This design was run with a modified .lib file in place of the original IHP SG13G2 PDK's. Gate delays, capacitances and power were changed (see the excerpt below), so these are not the results of the original IHP SG13G2. The PDK's .lef, .gds and wire RC files are unchanged.

===== config.mk =====
export PLATFORM = ihp-sg13g2
export DESIGN_NAME = bitty_exec_ctrl
export DESIGN_NICKNAME = d
export VERILOG_FILES = /design/src/rtl/bitty_exec_ctrl.sv
export SDC_FILE = /design/constraint.sdc
export NUM_CORES = 1
export LEC_CHECK = 0
export ABC_AREA = 1
export BUFFER_PORTS_ARGS = -buffer_cell sg13g2_buf_4
export CAP_MARGIN = 40
export CELL_PAD_IN_SITES_DETAIL_PLACEMENT = 0
export CELL_PAD_IN_SITES_GLOBAL_PLACEMENT = 2
export CORE_MARGIN = 22
export CORE_UTILIZATION = 30
export CTS_CLUSTER_DIAMETER = 150
export DETAILED_ROUTE_END_ITERATION = 12
export GPL_ROUTABILITY_DRIVEN = 0
export GPL_TIMING_DRIVEN = 0
export HOLD_SLACK_MARGIN = 0.02
export LIB_FILES = /design/modified/sg13g2_stdcell_typ_1p20V_25C.lib
export PLACE_DENSITY = 0.75
export SKIP_CTS_REPAIR_TIMING = 1
export SLEW_MARGIN = 25
export SYNTH_ARGS = -nofsm -noshare
export SYNTH_HDL_FRONTEND = slang
export SYNTH_SLANG_ARGS = --single-unit

===== constraint.sdc =====
create_clock -name clk -period 0.85 [get_ports clk]
set_input_delay 0.085 -clock clk [delete_from_list [all_inputs] [get_ports clk]]
set_output_delay 0.085 -clock clk [all_outputs]
set_load 0.05 [all_outputs]

===== src/rtl/bitty_exec_ctrl.sv =====
// bitty_exec_ctrl: sequences one instruction at a time through fetch,
// issue, execute and PC update for the bitty core. It supports free-run,
// single-step and PC breakpoint control. All outputs are registered.
module bitty_exec_ctrl #(
  parameter int ADDR_W  = 8,
  parameter int MEM_LAT = 1,
  parameter int CNT_W   = 16
) (
  input  logic              clk,
  input  logic              reset,
  input  logic              run,
  input  logic              step,
  input  logic              bp_en,
  input  logic [ADDR_W-1:0] bp_addr,
  input  logic [ADDR_W-1:0] pc_addr,
  input  logic              cpu_done,
  output logic              cpu_start,
  output logic              pc_en,
  output logic              busy,
  output logic              halted,
  output logic              bp_hit,
  output logic [CNT_W-1:0]  instr_count
);

  localparam logic [2:0] S_IDLE   = 3'd0;
  localparam logic [2:0] S_FETCH  = 3'd1;
  localparam logic [2:0] S_ISSUE  = 3'd2;
  localparam logic [2:0] S_EXEC   = 3'd3;
  localparam logic [2:0] S_UPDATE = 3'd4;
  localparam logic [2:0] S_NEXT   = 3'd5;

  // The fetch counter counts down from MEM_LAT-1 to 0, so FETCH lasts MEM_LAT cycles.
  localparam int              FC_W    = (MEM_LAT > 1) ? $clog2(MEM_LAT) : 1;
  localparam logic [FC_W-1:0] FC_LOAD = FC_W'(MEM_LAT - 1);

  logic [2:0]       state_q, state_d;
  logic [FC_W-1:0]  fcnt_q, fcnt_d;
  logic             free_q, free_d;
  logic             run_q;
  logic             bp_hit_q, bp_hit_d;
  logic [CNT_W-1:0] cnt_q, cnt_d;
  logic             cpu_start_q, pc_en_q, busy_q, halted_q;

  // Next-state logic. Breakpoints are only checked at NEXT, so execution can resume from a breakpoint PC.
  always_comb begin
    state_d  = state_q;
    fcnt_d   = fcnt_q;
    free_d   = free_q;
    bp_hit_d = bp_hit_q;
    cnt_d    = cnt_q;
    case (state_q)
      S_IDLE: begin
        if (run && !run_q) begin
          state_d  = S_FETCH;
          free_d   = 1'b1;
          fcnt_d   = FC_LOAD;
          bp_hit_d = 1'b0;
        end else if (step) begin
          state_d  = S_FETCH;
          free_d   = 1'b0;
          fcnt_d   = FC_LOAD;
          bp_hit_d = 1'b0;
        end
      end
      S_FETCH: begin
        if (fcnt_q == '0) state_d = S_ISSUE;
        else              fcnt_d  = fcnt_q - FC_W'(1);
      end
      S_ISSUE: state_d = S_EXEC;
      S_EXEC: begin
        if (cpu_done) state_d = S_UPDATE;
      end
      S_UPDATE: begin
        cnt_d   = cnt_q + CNT_W'(1);
        state_d = S_NEXT;
      end
      S_NEXT: begin
        if (!free_q || !run) begin
          state_d = S_IDLE;
        end else if (bp_en && (pc_addr == bp_addr)) begin
          state_d  = S_IDLE;
          bp_hit_d = 1'b1;
        end else begin
          state_d = S_FETCH;
          fcnt_d  = FC_LOAD;
        end
      end
      default: state_d = S_IDLE;
    endcase
  end

  // State, counters and registered outputs; outputs decode the next state so they align with state_q.
  always_ff @(posedge clk or posedge reset) begin
    if (reset) begin
      state_q     <= S_IDLE;
      fcnt_q      <= '0;
      free_q      <= 1'b0;
      run_q       <= 1'b0;
      bp_hit_q    <= 1'b0;
      cnt_q       <= '0;
      cpu_start_q <= 1'b0;
      pc_en_q     <= 1'b0;
      busy_q      <= 1'b0;
      halted_q    <= 1'b1;
    end else begin
      state_q     <= state_d;
      fcnt_q      <= fcnt_d;
      free_q      <= free_d;
      run_q       <= run;
      bp_hit_q    <= bp_hit_d;
      cnt_q       <= cnt_d;
      cpu_start_q <= (state_d == S_ISSUE);
      pc_en_q     <= (state_d == S_UPDATE);
      busy_q      <= (state_d != S_IDLE);
      halted_q    <= (state_d == S_IDLE);
    end
  end

  assign cpu_start   = cpu_start_q;
  assign pc_en       = pc_en_q;
  assign busy        = busy_q;
  assign halted      = halted_q;
  assign bp_hit      = bp_hit_q;
  assign instr_count = cnt_q;

endmodule


===== ihp-sg13g2_excerpts/config.mk =====
# From ihp-sg13g2/config.mk (excerpt)
# The design's config.mk overrides what is set with ?=.
export DONT_USE_CELLS += \
sg13g2_lgcp_1 \
sg13g2_sighold \
sg13g2_slgcp_1 \
sg13g2_dfrbp_2
export IO_PLACER_V ?= Metal2
export IO_PLACER_H ?= Metal3
export CORE_MARGIN ?= 17.5
export PLACE_DENSITY ?= 0.65
export MIN_ROUTING_LAYER    ?= Metal2
export MAX_ROUTING_LAYER    ?= Metal5

===== ihp-sg13g2_excerpts/tech.lef =====
# From ihp-sg13g2/lef/sg13g2_tech.lef (excerpt)
LAYER Metal2
  TYPE ROUTING ;
  DIRECTION VERTICAL ;
  PITCH 0.48 ;
  WIDTH 0.20 ;
END Metal2
LAYER Metal3
  TYPE ROUTING ;
  DIRECTION HORIZONTAL ;
  PITCH 0.42 ;
  WIDTH 0.20 ;
END Metal3
LAYER Metal4
  TYPE ROUTING ;
  DIRECTION VERTICAL ;
  PITCH 0.48 ;
  WIDTH 0.20 ;
END Metal4
LAYER Metal5
  TYPE ROUTING ;
  DIRECTION HORIZONTAL ;
  PITCH 0.42 ;
  WIDTH 0.20 ;
END Metal5
# From ihp-sg13g2/lef/sg13g2_stdcell.lef (excerpt)
SITE CoreSite
  CLASS CORE ;
  SIZE 0.48 BY 3.78 ;
END CoreSite

===== ihp-sg13g2_excerpts/setRC.tcl =====
# From ihp-sg13g2/setRC.tcl (excerpt)
# kohm/um and pF/um, for estimates until the routed wires are extracted.
set_layer_rc -layer Metal2 -resistance 2.53519E-03 -capacitance 1.69121E-04
set_layer_rc -layer Metal3 -resistance 1.54329E-03 -capacitance 1.82832E-04
set_layer_rc -layer Metal4 -resistance 6.31424E-04 -capacitance 1.66454E-04
set_layer_rc -layer Metal5 -resistance 6.84051E-04 -capacitance 8.57431E-05
set_wire_rc -signal -resistance 2.07259E-03 -capacitance 1.73072E-04
set_wire_rc -clock -resistance 2.48603E-03 -capacitance 1.44812E-04

===== ihp-sg13g2_excerpts/modified/cells.lib =====
/* modified .lib (not the original values) */
/* An excerpt, not the whole library; the values are the modified ones that the flow read. It holds,
   for a selection of cell families, the type with the most instances after synthesis of run 1. Some
   cells of the worst setup path after layout of run 1 are included. Delay tables are given for some
   arcs of that path, cut to the rows and columns near its slews and loads. The other tables are
   samples, cut to their first index points. Everything else is left out. */
/* /design/modified/sg13g2_stdcell_typ_1p20V_25C.lib (modified) */
library (sg13g2_stdcell_typ_1p20V_25C) {
  delay_model : table_lookup;
  capacitive_load_unit (1,pf);
  leakage_power_unit : "1pW";
  time_unit : "1ns";
  voltage_unit : "1V";
  input_threshold_pct_fall : 50;
  input_threshold_pct_rise : 50;
  nom_voltage : 1.2;
  output_threshold_pct_fall : 50;
  output_threshold_pct_rise : 50;
  slew_lower_threshold_pct_fall : 20;
  slew_lower_threshold_pct_rise : 20;
  slew_upper_threshold_pct_fall : 80;
  slew_upper_threshold_pct_rise : 80;
  power_lut_template (POWER_7x7ds1) {
    variable_1 : input_transition_time;
    variable_2 : total_output_net_capacitance;
  }
  lu_table_template (TIMING_DELAY_7x7ds1) {
    variable_1 : input_net_transition;
    variable_2 : total_output_net_capacitance;
  }
  power_lut_template (passive_POWER_7x1ds1) {
    variable_1 : input_transition_time;
  }
  cell (sg13g2_a21oi_1) {
    area : 9.072;
    cell_leakage_power : 144.241;
    pin (Y) {
      direction : "output";
      function : "!((A1*A2)+B1)";
      timing () {
        related_pin : "A1";
        timing_sense : negative_unate;
        timing_type : combinational;
        cell_rise (TIMING_DELAY_7x7ds1) {
          index_1 ("0.0186, 0.0966");
          index_2 ("0.001, 0.0234, 0.039");
          values ( \
            "0.0478484, 0.182277, 0.274111", \
            "0.0741008, 0.215385, 0.307651" \
          );
        }
      }
    }
    pin (A1) {
      direction : "input";
      capacitance : 0.00322489;
    }
    pin (A2) {
      direction : "input";
      capacitance : 0.00326295;
    }
    pin (B1) {
      direction : "input";
      capacitance : 0.00307977;
    }
  }
  cell (sg13g2_buf_8) {
    area : 23.5872;
    cell_leakage_power : 858.936;
    pin (X) {
      direction : "output";
      function : "A";
      timing () {
        related_pin : "A";
        timing_sense : positive_unate;
        timing_type : combinational;
        cell_rise (TIMING_DELAY_7x7ds1) {
          index_1 ("0.0186, 0.0966");
          index_2 ("0.001, 0.1872, 0.312");
          values ( \
            "0.0541943, 0.12485, 0.167401", \
            "0.0908681, 0.162664, 0.205071" \
          );
        }
      }
    }
    pin (A) {
      direction : "input";
      capacitance : 0.00668131;
    }
  }
  cell (sg13g2_dfrbpq_1) {
    area : 48.9888;
    cell_leakage_power : 413.518;
    pin (Q) {
      direction : "output";
      function : "IQ";
    }
    pin (CLK) {
      direction : "input";
      capacitance : 0.00213265;
      internal_power () {
        rise_power (passive_POWER_7x1ds1) {
          index_1 ("0.0186, 0.0966");
          values ( \
            "0.0115991, 0.0111935" \
          );
        }
      }
    }
    pin (D) {
      direction : "input";
      capacitance : 0.00109311;
    }
    pin (RESET_B) {
      direction : "input";
      capacitance : 0.00391673;
    }
    ff (IQ,IQN) {
      clear : "RESET_B'";
      clocked_on : "CLK";
      next_state : "D";
    }
  }
  cell (sg13g2_dfrbpq_2) {
    area : 50.8032;
    pin (Q) {
      direction : "output";
      function : "IQ";
      timing () {
        related_pin : "CLK";
        timing_sense : non_unate;
        timing_type : rising_edge;
        cell_rise (TIMING_DELAY_7x7ds1) {
          index_1 ("0.0186, 0.0966");
          index_2 ("0.001, 0.0468, 0.078");
          values ( \
            "0.180877, 0.258385, 0.305428", \
            "0.22143, 0.298928, 0.345936" \
          );
        }
      }
    }
    pin (CLK) {
      direction : "input";
      capacitance : 0.00213988;
    }
    pin (D) {
      direction : "input";
      capacitance : 0.00109593;
    }
    pin (RESET_B) {
      direction : "input";
      capacitance : 0.00395065;
    }
    ff (IQ,IQN) {
      clear : "RESET_B'";
      clocked_on : "CLK";
      next_state : "D";
    }
  }
  cell (sg13g2_inv_1) {
    area : 5.4432;
    cell_leakage_power : 54.8128;
    pin (Y) {
      direction : "output";
      function : "!(A)";
      timing () {
        related_pin : "A";
        timing_sense : negative_unate;
        timing_type : combinational;
        cell_rise (TIMING_DELAY_7x7ds1) {
          index_1 ("0.0186, 0.0966, 0.174");
          index_2 ("0.001, 0.0234, 0.039");
          values ( \
            "0.0220042, 0.0908397, 0.137107", \
            "0.0426217, 0.136296, 0.184406", \
            "0.0529215, 0.172302, 0.226024" \
          );
        }
      }
    }
    pin (A) {
      direction : "input";
      capacitance : 0.00301082;
    }
  }
  cell (sg13g2_nand2_1) {
    area : 7.2576;
    cell_leakage_power : 79.6207;
    pin (Y) {
      direction : "output";
      function : "!(A*B)";
      internal_power () {
        related_pin : "B";
        rise_power (POWER_7x7ds1) {
          index_1 ("0.0186, 0.0966, 0.174");
          index_2 ("0.001, 0.0234");
          values ( \
            "0.00163043, 0.00175375", \
            "0.00150292, 0.00163996", \
            "0.00160016, 0.00158842" \
          );
        }
      }
    }
    pin (A) {
      direction : "input";
      capacitance : 0.00225103;
    }
    pin (B) {
      direction : "input";
      capacitance : 0.00232293;
    }
  }
  cell (sg13g2_nand4_1) {
    area : 10.8864;
    pin (Y) {
      direction : "output";
      function : "!(A*B*C*D)";
      timing () {
        related_pin : "A";
        timing_sense : negative_unate;
        timing_type : combinational;
        cell_fall (TIMING_DELAY_7x7ds1) {
          index_1 ("0.0186, 0.0966, 0.174");
          index_2 ("0.001, 0.0234");
          values ( \
            "0.0371424, 0.153537", \
            "0.0541345, 0.175176", \
            "0.0661069, 0.196784" \
          );
        }
      }
    }
    pin (A) {
      direction : "input";
      capacitance : 0.0022394;
    }
    pin (B) {
      direction : "input";
      capacitance : 0.00234807;
    }
    pin (C) {
      direction : "input";
      capacitance : 0.00236267;
    }
    pin (D) {
      direction : "input";
      capacitance : 0.00233949;
    }
  }
  cell (sg13g2_nor2_2) {
    area : 10.8864;
    pin (Y) {
      direction : "output";
      function : "!(A+B)";
      timing () {
        related_pin : "A";
        timing_sense : negative_unate;
        timing_type : combinational;
        cell_rise (TIMING_DELAY_7x7ds1) {
          index_1 ("0.0186, 0.0966, 0.174, 0.3294");
          index_2 ("0.001, 0.0234");
          values ( \
            "0.0401825, 0.108327", \
            "0.0639827, 0.139636", \
            "0.0760822, 0.163945", \
            "0.0904141, 0.202453" \
          );
        }
      }
    }
    pin (A) {
      direction : "input";
      capacitance : 0.00510692;
    }
    pin (B) {
      direction : "input";
      capacitance : 0.0049318;
    }
  }
  cell (sg13g2_nor3_1) {
    area : 9.072;
    cell_leakage_power : 79.8706;
    pin (Y) {
      direction : "output";
      function : "!(A+B+C)";
    }
    pin (A) {
      direction : "input";
      capacitance : 0.00264966;
    }
    pin (B) {
      direction : "input";
      capacitance : 0.00265959;
    }
    pin (C) {
      direction : "input";
      capacitance : 0.00255091;
    }
  }
  cell (sg13g2_o21ai_1) {
    area : 9.072;
    cell_leakage_power : 163.366;
    pin (Y) {
      direction : "output";
      function : "!((A1+A2)*B1)";
      timing () {
        related_pin : "A1";
        timing_sense : negative_unate;
        timing_type : combinational;
        cell_rise (TIMING_DELAY_7x7ds1) {
          index_1 ("0.0186, 0.0966");
          index_2 ("0.001, 0.0234, 0.039");
          values ( \
            "0.0454522, 0.152066, 0.225069", \
            "0.0648368, 0.174102, 0.247297" \
          );
        }
      }
    }
    pin (A1) {
      direction : "input";
      capacitance : 0.00354013;
    }
    pin (A2) {
      direction : "input";
      capacitance : 0.00350763;
    }
    pin (B1) {
      direction : "input";
      capacitance : 0.00337011;
    }
  }
  cell (sg13g2_or2_1) {
    area : 9.072;
    pin (X) {
      direction : "output";
      function : "(A+B)";
      timing () {
        related_pin : "B";
        timing_sense : positive_unate;
        timing_type : combinational;
        cell_fall (TIMING_DELAY_7x7ds1) {
          index_1 ("0.0186, 0.0966, 0.174");
          index_2 ("0.001, 0.0234");
          values ( \
            "0.0524699, 0.091985", \
            "0.071966, 0.112009", \
            "0.0857934, 0.12676" \
          );
        }
      }
    }
    pin (A) {
      direction : "input";
      capacitance : 0.00202437;
    }
    pin (B) {
      direction : "input";
      capacitance : 0.00188364;
    }
  }
  cell (sg13g2_or3_1) {
    area : 12.7008;
    cell_leakage_power : 104.854;
    pin (X) {
      direction : "output";
      function : "(A+B+C)";
    }
    pin (A) {
      direction : "input";
      capacitance : 0.00212727;
    }
    pin (B) {
      direction : "input";
      capacitance : 0.00207266;
    }
    pin (C) {
      direction : "input";
      capacitance : 0.00197053;
    }
  }
  cell (sg13g2_xnor2_1) {
    area : 14.5152;
    cell_leakage_power : 163.604;
    pin (Y) {
      direction : "output";
      function : "!(A^B)";
      timing () {
        related_pin : "A";
        timing_sense : non_unate;
        timing_type : combinational;
        cell_rise (TIMING_DELAY_7x7ds1) {
          index_1 ("0.0186, 0.0966, 0.174");
          index_2 ("0.001, 0.0234, 0.039");
          values ( \
            "0.0446048, 0.15286, 0.226605", \
            "0.067189, 0.179238, 0.253281", \
            "0.0812187, 0.202021, 0.276703" \
          );
        }
      }
      internal_power () {
        related_pin : "B";
        rise_power (POWER_7x7ds1) {
          index_1 ("0.0186, 0.0966");
          index_2 ("0.001, 0.0234, 0.039");
          values ( \
            "0.00628418, 0.00625806, 0.00611549", \
            "0.0060178, 0.00614234, 0.00611208" \
          );
        }
      }
    }
    pin (A) {
      direction : "input";
      capacitance : 0.0053407;
    }
    pin (B) {
      direction : "input";
      capacitance : 0.00483389;
    }
  }
}

# results with the modified .lib
== The excerpt's cells in the synthesized netlist of run 1 ==
Instances and area
  dfrbpq_1: count 26, area of all instances 1273.7 um^2
  inv_1: count 17, area of all instances 92.5 um^2
  xnor2_1: count 15, area of all instances 217.7 um^2
  nand2_1: count 14, area of all instances 101.6 um^2
  nand4_1: count 9, area of all instances 98.0 um^2
  nor3_1: count 4, area of all instances 36.3 um^2
  o21ai_1: count 3, area of all instances 27.2 um^2
  nor2_2: count 2, area of all instances 21.8 um^2
  buf_8: count 1, area of all instances 23.6 um^2
  or3_1: count 1, area of all instances 12.7 um^2
  a21oi_1: count 1, area of all instances 9.1 um^2
  or2_1: count 1, area of all instances 9.1 um^2
  other types (9): count 33, area of all instances 323.0 um^2
  all cells: count 127, area of all instances 2246.2 um^2

== Worst setup path after layout of run 1, arc by arc ==
With extracted wires. A load is pins plus wire; the timer also models wire resistance, so a delay can differ from the table's value at that load.
Launch
  kind: reg2reg
  launch clock arrival: 0.1761 ns
Arcs
  dfrbpq_2: pins CLK to Q, edges rise to rise, wire delay to the input 0.0000 ns, input transition 0.0392 ns, fanout 3, load capacitance 0.0123 pF, arc delay 0.2107 ns, arrival at the output 0.3868 ns
  nand2_2: pins B to Y, edges rise to fall, wire delay to the input 0.0002 ns, input transition 0.0419 ns, fanout 1, load capacitance 0.0062 pF, arc delay 0.0340 ns, arrival at the output 0.4210 ns
  nor2_2: pins A to Y, edges fall to rise, wire delay to the input 0.0001 ns, input transition 0.0223 ns, fanout 3, load capacitance 0.0091 pF, arc delay 0.0659 ns, arrival at the output 0.4870 ns
  nand4_1: pins A to Y, edges rise to fall, wire delay to the input 0.0001 ns, input transition 0.0548 ns, fanout 2, load capacitance 0.0117 pF, arc delay 0.1016 ns, arrival at the output 0.5887 ns
  nor2b_2: pins A to Y, edges fall to rise, wire delay to the input 0.0001 ns, input transition 0.1041 ns, fanout 3, load capacitance 0.0092 pF, arc delay 0.0812 ns, arrival at the output 0.6700 ns
  nand4_1: pins A to Y, edges rise to fall, wire delay to the input 0.0001 ns, input transition 0.0691 ns, fanout 2, load capacitance 0.0116 pF, arc delay 0.1045 ns, arrival at the output 0.7746 ns
  nor2_2: pins A to Y, edges fall to rise, wire delay to the input 0.0002 ns, input transition 0.1046 ns, fanout 3, load capacitance 0.0146 pF, arc delay 0.1119 ns, arrival at the output 0.8866 ns
  nand2_2: pins A to Y, edges rise to fall, wire delay to the input 0.0001 ns, input transition 0.0832 ns, fanout 2, load capacitance 0.0054 pF, arc delay 0.0366 ns, arrival at the output 0.9234 ns
  or2_1: pins B to X, edges fall to fall, wire delay to the input 0.0000 ns, input transition 0.0258 ns, fanout 1, load capacitance 0.0056 pF, arc delay 0.0625 ns, arrival at the output 0.9859 ns
  nand2_2: pins A to Y, edges fall to rise, wire delay to the input 0.0000 ns, input transition 0.0213 ns, fanout 1, load capacitance 0.0022 pF, arc delay 0.0148 ns, arrival at the output 1.0007 ns
End of the path
  arrival time: 1.0007 ns
  data required time: 0.9103 ns
  path slack: -0.0904 ns

# results with the modified .lib
==> impl_metrics.json, run 1 <==
{
  "num_rows": 22,
  "relSlewSlack_pct": 92.4,
  "min-delay-start": "run",
  "power_frac_seq_pct": 59.1,
  "antenna_found_initial": 0,
  "cp_data_arrival_time_ns": 1.00,
  "power_frac_clock_pct": 16.1,
  "ir_drop_v": 0.00917,
  "tap_cells": 0,
  "end_kind": "flip-flop",
  "cts_max_level": 2,
  "layout_common_cells": "buf_4 (47), dfrbpq_1 (20), inv_1 (15), xnor2_1 (15), buf_1 (15)",
  "skew_ns": 0.00218,
  "syn_avg_cell_area_um2": 17.7,
  "diodes": 0,
  "detail-route-antenna-nets": 0,
  "drtIter0Drc": 36,
  "stdcell_count": 192,
  "grt_pass1_wl_um": 6540,
  "hold_class": "in -> reg",
  "grt_pass1_vias": 1004,
  "cts_root_buffer": "buf_4",
  "power.share.switching_pct": 20.4,
  "drive_gt1_share_pct": 35.9,
  "timing.final.crit_share_pct": 111,
  "remaining_drc_errors": 0,
  "reg2reg_depth": 9,
  "rr_endpoint": "instr_count[14]",
  "fin_crit_ns": 0.940,
  "io_buffers": 42,
  "timing.rr.start": "instr_count[2]",
  "cts.path.max_buffers": 2,
  "largest_reg_flops": 16,
  "cap_violations": 0,
  "clk_pin_slew_ns": 0.04,
  "cts_tree": "built",
  "hold_ws_ns": 0.0474,
  "fmax_mhz": 1060,
  "whs_path_depth": 3,
  "worst-r2r-setup-slack_ns": -0.09,
  "core_area_um2": 7190,
  "synth_cells": 127,
  "ys_warn_count": 1,
  "max_slew.worst_pin.slew_ns": 0.190,
  "grt_overflow": 0,
  "required_ns": 0.91,
  "crit_fanout": 3,
  "hold_viol_final": 0,
  "worstHoldEndpoint": "free_q",
  "ios": 43,
  "drv_fanout": 0,
  "clk_latency_ns": 0.18,
  "slowest_delay_ns": 0.21,
  "synth.cell_area_um2": 2250,
  "via_per_inst": 4.95,
  "wl_per_cell_um": 22.6,
  "tns_ns": -0.297,
  "cts_buffers": 5,
  "wl_metal4_um": 6,
  "rsz0062_at_grt": "yes",
  "critical_path_class": "reg -> reg",
  "status": "finished with violations",
  "switching_power_uw": 752,
  "die_w_um": 131,
  "mostFrequentLayoutCell": "buf_4",
  "p_int_uw": 2930,
  "p_comb_share_pct": 24.8,
  "synth_cell_type_count": 21,
  "ys_seq_elements": 26,
  "dpl.cell_count": 173,
  "metal3_length_um": 1930,
  "grt_max_degree": 9,
  "path_cells": "nand2_2, nor2_2, nand4_1, nor2b_2, nand4_1, nor2_2, nand2_2, or2_1, nand2_2",
  "initial_utilization_pct": 31.3,
  "violations": "negative setup slack",
  "p_leak_uw": 0.265,
  "cpMostUsedCell": "nand2_2",
  "clkSinkCount": 26,
  "finalSetupViolations": 5,
  "cpMaxStageDelayCell": "dfrbpq_2",
  "fin_nets": 214,
  "cp-start-kind": "flip-flop",
  "grt.total_usage_pct": 3.54,
  "syn2layout_area_growth_pct": 37.7,
  "routed-via-count": 951,
  "die-area_um2": 17000,
  "fin_ws_ns": -0.0904,
  "drt-pass1-iter-count": 3,
  "powerDensity_nw_per_um2": 1190,
  "dieHeight_um": 131,
  "seq_area_frac_synth_pct": 56.7,
  "dpl.hpwl_um": 3530,
  "synth_nets": 149,
  "wl_metal2_um": 2390,
  "wl_um": 4330,
  "maxSlewViolCount": 0
}
[layout make-up]
type | count | area [um2]
fill | 454 | 4090
sequential | 26 | 1280
multi-input combinational | 82 | 856
timing repair buffer | 58 | 735
inverter | 18 | 103
clock buffer | 7 | 90.7
buffer | 1 | 23.6
[synthesized netlist by cell type, drive strengths merged]
cell    number  area share [%]
or3          1            0.57
xor2         2             1.3
o21ai        3             1.2
nand3b       1            0.57
nand3        7             2.8
inv         18             4.4
nand4        9             4.4
xnor2       15             9.7
nand2       18             6.5
a21oi        1            0.40
nor2b        3             1.5
nor3         4             1.6
nand2b      13             5.3
nor2         4             1.6
dfrbpq      26              57
buf          1             1.1
or2          1            0.40
[power groups by stage]
| stage | combinational [uW] | sequential (uW) | clock (uW) |
|---|---|---|---|
| 3_5_place_dp | 862 | 2210 | 0 |
| 5_1_grt | 982 | 2190 | 656 |
| 6_report | 915 | 2180 | 594 |
| 2_1_floorplan | 299 | 2380 | 0 |
| 3_3_place_gp | 852 | 2210 | 0 |
| 4_1_cts | 865 | 2190 | 616 |
[kinds of logic after synthesis]
kind of cell           count (synthesis)  share of synthesized area, %
buffers and inverters                 19                          5.49
AND/OR/NAND/NOR                       61                          25.2
AO/OA/AOI/OAI                          4                          1.62
flip-flops                            26                          56.7
XOR/XNOR                              17                          11.0
[worst max-delay path, delay by kind of cell (launching register included)]
family,cells,cell delay [ns]
flip-flops,1,0.21
AND/OR/NAND/NOR,9,0.60
[stage by stage]
| step | power [uW] | area (um2) | util [%] | worst slack [ns] |
|---|---|---|---|---|
| final | 3680 | 3090 | 43.1 | -0.0904 |
| after global routing | 3830 | 3090 | 43.1 | -0.181 |
| after CTS | 3670 | 2990 | 41.6 | -0.140 |
| after detailed placement | 3070 | 2900 | 40.3 | -0.114 |
| after global placement | 3060 | 2870 | 39.9 | -0.103 |
| after floorplan | 2680 | 2260 | - | -0.107 |
[per-layer routing]
metal / vias up / global-route usage (%) / share of wire, %
Metal5: - / 0 / 0
Metal4: 0 / 0 / 0.14
Metal3: 4 / 5.78 / 45
Metal2: 387 / 8.72 / 55
Metal1: 560 / - / -
[worst max-delay path by stage]
stage | startpoint | end | cells past startpoint
after global placement | instr_count[0] | instr_count[14] | 9
final | instr_count[2] | instr_count[14] | 9
after floorplan | instr_count[1] | instr_count[14] | 9
after detailed placement | instr_count[1] | instr_count[14] | 9
after CTS | instr_count[1] | instr_count[14] | 9
after global routing | instr_count[2] | instr_count[14] | 9
(Power assumes the default switching activity.)
==> run 2, diff against run 1 <==
--- a/config.mk
+++ b/config.mk
@@ -19,6 +19,7 @@
 export HOLD_SLACK_MARGIN = 0.02
 export LIB_FILES = /design/modified/sg13g2_stdcell_typ_1p20V_25C.lib
 export PLACE_DENSITY = 0.75
+export RECOVER_POWER = 50
 export SKIP_CTS_REPAIR_TIMING = 1
 export SLEW_MARGIN = 25
 export SYNTH_ARGS = -nofsm -noshare
==> constraint.sdc (replaced) <==
create_clock -name clk -period 0.85 [get_ports clk]
set_input_delay 0.085 -clock clk [delete_from_list [all_inputs] [get_ports clk]]
set_output_delay 0.085 -clock clk [all_outputs]
set_load 0.005 [all_outputs]
# results with the modified .lib
==> run 2 against run 1 <==
Effect of this change:
- the run still ends with negative setup slack unresolved
- worst hold slack gained 0.014 ns
- setup slack better by 0.017 ns
- clock power is 5.4% higher
- largest cell class unchanged
==> impl_metrics.json, run 2 (same netlist as run 1, synthesis figures left out) <==
{
  "skew_ns": 0.00318,
  "hold_class": "in -> reg",
  "cts.path.max_buffers": 2,
  "clk_pin_slew_ns": 0.04,
  "ir_drop_v": 0.00853,
  "wl_per_cell_um": 22.5,
  "fin_nets": 212,
  "cts_root_buffer": "buf_4",
  "io_buffers": 42,
  "dpl.cell_count": 173,
  "mostFrequentLayoutCell": "buf_4",
  "status": "finished with violations",
  "rsz0062_at_grt": "yes",
  "min-delay-start": "cpu_done",
  "timing.rr.start": "instr_count[0]",
  "cap_violations": 0,
  "grt_pass1_wl_um": 6850,
  "grt_pass1_vias": 1068,
  "antenna_found_initial": 0,
  "wl_metal4_um": 41,
  "layout_common_cells": "buf_4 (38), dfrbpq_1 (21), inv_1 (15), xnor2_1 (15)",
  "via_per_inst": 4.99,
  "crit_fanout": 3,
  "cts_max_level": 2,
  "design_area_um2": 3080,
  "fin_ws_ns": -0.0735,
  "core_area_um2": 7190,
  "rr_endpoint": "instr_count[14]",
  "cp_data_arrival_time_ns": 0.99,
  "dpl.hpwl_um": 3480,
  "clk_latency_ns": 0.18,
  "relSlewSlack_pct": 93.1,
  "grt.total_usage_pct": 3.65,
  "end_kind": "flip-flop",
  "wl_metal2_um": 2270,
  "path_buf_inv": 0,
  "wl_um": 4300,
  "metal3_length_um": 1990,
  "required_ns": 0.91,
  "critPathTopFamily": "simple AND/OR/NAND/NOR gates",
  "worst-r2r-setup-slack_ns": -0.07,
  "p_leak_uw": 0.266,
  "dieHeight_um": 131,
  "fmax_mhz": 1080,
  "powerDensity_nw_per_um2": 1120,
  "violations": "negative setup slack",
  "ios": 43,
  "critical_path_class": "reg -> reg",
  "initial_utilization_pct": 31.3,
  "grt_max_degree": 9,
  "cp-start-kind": "flip-flop",
  "detail-route-antenna-nets": 0,
  "finalSetupViolations": 6,
  "whs_path_depth": 3,
  "num_rows": 22,
  "power_frac_seq_pct": 62.5,
  "finalPower_uw": 3460,
  "maxSlewViolCount": 0,
  "fin_crit_ns": 0.923,
  "timing.final.crit_share_pct": 109,
  "syn2layout_area_growth_pct": 37.2,
  "die_w_um": 131,
  "drt-pass1-iter-count": 4,
  "worstHoldEndpoint": "pc_en",
  "place_area_um2": 2890,
  "diodes": 0,
  "cts_tree": "built",
  "clkSinkCount": 26,
  "power_frac_clock_pct": 18.1,
  "largest_reg_flops": 16,
  "max_slew.worst_pin.slew_ns": 0.174,
  "p_comb_share_pct": 19.4,
  "reg2reg_depth": 9,
  "stdcell_count": 191,
  "power.share.switching_pct": 15.9,
  "drtIter0Drc": 31,
  "tap_cells": 0,
  "pre_cts_ws_ns": -0.130,
  "cpMaxStageDelayCell": "dfrbpq_2",
  "slowest_delay_ns": 0.21,
  "final_util_pct": 42.9,
  "p_int_uw": 2910,
  "grt_overflow": 0,
  "path_cells": "nand2_2, nor2_2, nand4_1, nor2b_2, nand4_1, nor2_2, nand2_2, or2_1, nand2_2",
  "drive_gt1_share_pct": 29.8,
  "die-area_um2": 17000,
  "remaining_drc_errors": 0,
  "top_layer_used": "Metal4",
  "routed-via-count": 954,
  "cts_buffers": 5,
  "switching_power_uw": 550,
  "drv_fanout": 0,
  "hold_viol_final": 0,
  "cpMostUsedCell": "nand2_2"
}
[run 2: cell type report]
class	count	area (um2)
plain buffers	1	23.6
multi-input cells	82	849
clock buffers	8	98.0
repair buffers	56	720
fillers	449	4100
inverters	18	107
flip-flops and latches	26	1280
[run 2: through the flow]
stage          setup TNS, ns  hold slack, ns
4_1_cts               -0.520         -0.0147
3_5_place_dp          -0.424           0.184
3_3_place_gp           -2.10           0.185
5_1_grt               -0.748          0.0526
6_report              -0.255          0.0610
2_1_floorplan       -0.00652           0.120
[run 2: worst max-delay path by stage]
stage                            endpoint  slack (ns)      startpoint  cells past startpoint
after floorplan           instr_count[14]      -0.007  instr_count[2]                      9
after global placement    instr_count[14]       -0.11  instr_count[0]                      9
after detailed placement  instr_count[14]       -0.13  instr_count[3]                      9
after CTS                 instr_count[14]       -0.15  instr_count[3]                      9
after global routing      instr_count[14]       -0.17  instr_count[0]                      9
final                     instr_count[14]       -0.07  instr_count[0]                      9
[run 2: per-layer routing]
| layer | up-vias | GRT usage [%] |
|---|---|---|
| Metal5 | - | 0 |
| Metal4 | 0 | 0 |
| Metal3 | 10 | 6.09 |
| Metal2 | 393 | 8.83 |
| Metal1 | 551 | - |
[run 2: power groups by stage]
stage	Sequential (uW)	Clock, uW	Combinational [uW]
6_report	2160	626	672
3_3_place_gp	2210	0	622
4_1_cts	2190	643	639
2_1_floorplan	2190	0	263
5_1_grt	2180	688	739
3_5_place_dp	2210	0	634
[run 2: worst register-to-register path, stage delays in order, from the launching register on]
cell and delay [ns]:
dfrbpq_2 0.21, nand2_2 0.03, nor2_2 0.06, nand4_1 0.10
nor2b_2 0.08, nand4_1 0.10, nor2_2 0.11, nand2_2 0.04
or2_1 0.06, nand2_2 0.01
==> run 3, diff against run 2 <==
--- a/config.mk
+++ b/config.mk
@@ -19,7 +19,7 @@
 export HOLD_SLACK_MARGIN = 0.02
 export LIB_FILES = /design/modified/sg13g2_stdcell_typ_1p20V_25C.lib
 export PLACE_DENSITY = 0.75
-export RECOVER_POWER = 50
+export RECOVER_POWER = 25
 export SKIP_CTS_REPAIR_TIMING = 1
 export SLEW_MARGIN = 25
 export SYNTH_ARGS = -nofsm -noshare
# results with the modified .lib
==> run 3 against run 2 <==
Effect of this change:
- the run still ends with negative setup slack unresolved
- critical endpoint unchanged
- sequential share of layout area hardly changed
- clock-buffer cell count stayed put
- wire length is 0.40% higher
- fmax hardly changed
- register-to-register slack hardly changed
- utilization hardly changed
- die area stayed put
==> impl_metrics.json, run 3 (same netlist as run 1, synthesis figures left out) <==
{
  "num_rows": 22,
  "end_kind": "flip-flop",
  "status": "finished with violations",
  "hold_viol_final": 0,
  "cts_root_buffer": "buf_4",
  "hold_class": "in -> reg",
  "ios": 43,
  "drv_fanout": 0,
  "critical_path_class": "reg -> reg",
  "pre_cts_ws_ns": -0.130,
  "seq_area_um2": 1280,
  "remaining_drc_errors": 0,
  "initial_utilization_pct": 31.3,
  "powerDensity_nw_per_um2": 1130,
  "layout_common_cells": "buf_4 (46), dfrbpq_1 (20), inv_1 (15), xnor2_1 (15)",
  "design_area_um2": 3080,
  "cts_tree": "built",
  "reg2reg_depth": 9,
  "die_w_um": 131,
  "fill_cells": 448,
  "clkSinkCount": 26,
  "cts_buffers": 5,
  "required_ns": 0.91,
  "drt-pass1-iter-count": 4,
  "min-delay-start": "run",
  "maxSlewViolCount": 0,
  "fmax_mhz": 1080,
  "die-area_um2": 17000,
  "tns_ns": -0.243,
  "via_per_inst": 4.99,
  "wl_metal4_um": 20,
  "whs_path_depth": 3,
  "mostFrequentLayoutCell": "buf_4",
  "path_buf_inv": 0,
  "cpMaxStageDelayCell": "dfrbpq_2",
  "largest_reg_flops": 16,
  "grt_overflow": 0,
  "grt_pass1_vias": 1068,
  "place_area_um2": 2890,
  "path_cells": "nand2_2, nor2_2, nand4_1, nor2b_2, nand4_1, nor2_2, nand2_2, or2_1, nand2_2",
  "wl_per_cell_um": 22.6,
  "worst-r2r-setup-slack_ns": -0.07,
  "cpMostUsedCell": "nand2_2",
  "grt_pass1_wl_um": 6850,
  "drive_gt1_share_pct": 34.6,
  "wl_um": 4320,
  "cap_violations": 0,
  "wl_metal2_um": 2270,
  "max_slew.worst_pin.slew_ns": 0.174,
  "fin_nets": 212,
  "dpl.hpwl_um": 3480,
  "detail-route-antenna-nets": 0,
  "drtIter0Drc": 28,
  "clk_pin_slew_ns": 0.04,
  "cp-start-kind": "flip-flop",
  "skew_ns": 0.00316,
  "relSlewSlack_pct": 93.1,
  "antenna_found_initial": 0,
  "fin_crit_ns": 0.924,
  "violations": "negative setup slack",
  "diodes": 0,
  "core_area_um2": 7190,
  "grt.total_usage_pct": 3.65,
  "clk_latency_ns": 0.18,
  "slowest_delay_ns": 0.21,
  "routed-via-count": 954,
  "timing.rr.start": "instr_count[0]",
  "critPathTopFamily": "simple AND/OR/NAND/NOR gates",
  "dieHeight_um": 131,
  "grt_max_degree": 9,
  "tap_cells": 0,
  "crit_fanout": 3,
  "finalSetupViolations": 6,
  "multi_input_area_um2": 849,
  "worstHoldEndpoint": "free_q",
  "rr_endpoint": "instr_count[14]",
  "metal3_length_um": 2030,
  "fin_ws_ns": -0.0735,
  "p_leak_uw": 0.268,
  "hold_ws_ns": 0.0401,
  "cts.path.max_buffers": 2,
  "cts_max_level": 2,
  "rsz0062_at_grt": "yes",
  "syn2layout_area_growth_pct": 37.2,
  "ir_drop_v": 0.00853,
  "io_buffers": 42,
  "timing.final.crit_share_pct": 109,
  "finalPower_uw": 3500,
  "cp_data_arrival_time_ns": 0.99
}
run 3: cell count changes in the layout (fill, tap and decap cells not counted):
cell,before,now
buf_4,38,46
dlygate4sd2_1,9,1
dfrbpq_1,21,20
dfrbpq_2,5,6
run 3: through the flow:
stage | utilization [%] | instances
3_5_place_dp | 40.3 | 173
3_3_place_gp | 39.8 | 169
2_1_floorplan | - | 127
6_report | 42.9 | 191
4_1_cts | 41.6 | 181
5_1_grt | 42.9 | 191
run 3: layer usage:
| layer | global-route usage (%) | part of all wire (%) |
|---|---|---|
| Metal2 | 8.83 | 53 |
| Metal3 | 6.09 | 47 |
| Metal4 | 0 | 0.46 |
| Metal5 | 0 | 0 |
run 3: tightest hold or removal path, stage by stage:
cell and delay (ns):
buf_4 0.06, nand3b_1 0.03, o21ai_1 0.02
run 3: worst max path at each step:
| stage | from | to | slack [ns] | cells after the start |
|---|---|---|---|---|
| after floorplan | instr_count[2] | instr_count[14] | -0.007 | 9 |
| after global placement | instr_count[0] | instr_count[14] | -0.11 | 9 |
| after detailed placement | instr_count[3] | instr_count[14] | -0.13 | 9 |
| after CTS | instr_count[3] | instr_count[14] | -0.15 | 9 |
| after global routing | instr_count[0] | instr_count[14] | -0.17 | 9 |
| final | instr_count[0] | instr_count[14] | -0.07 | 9 |
run 3: final cells by class:
class | count | area share [%]
Sequential cell | 26 | 41.7
Multi-Input combinational cell | 82 | 27.5
Timing Repair Buffer | 56 | 23.4
Inverter | 18 | 3.47
Clock buffer | 8 | 3.18
Buffer | 1 | 0.765
run 3: where the power goes:
| part | switching [uW] | total [uW] | internal, uW |
|---|---|---|---|
| sequential | 71.9 | 2170 | 2100 |
| combinational | 258 | 695 | 437 |
| clock | 230 | 628 | 398 |
| total | 559 | 3500 | 2940 |
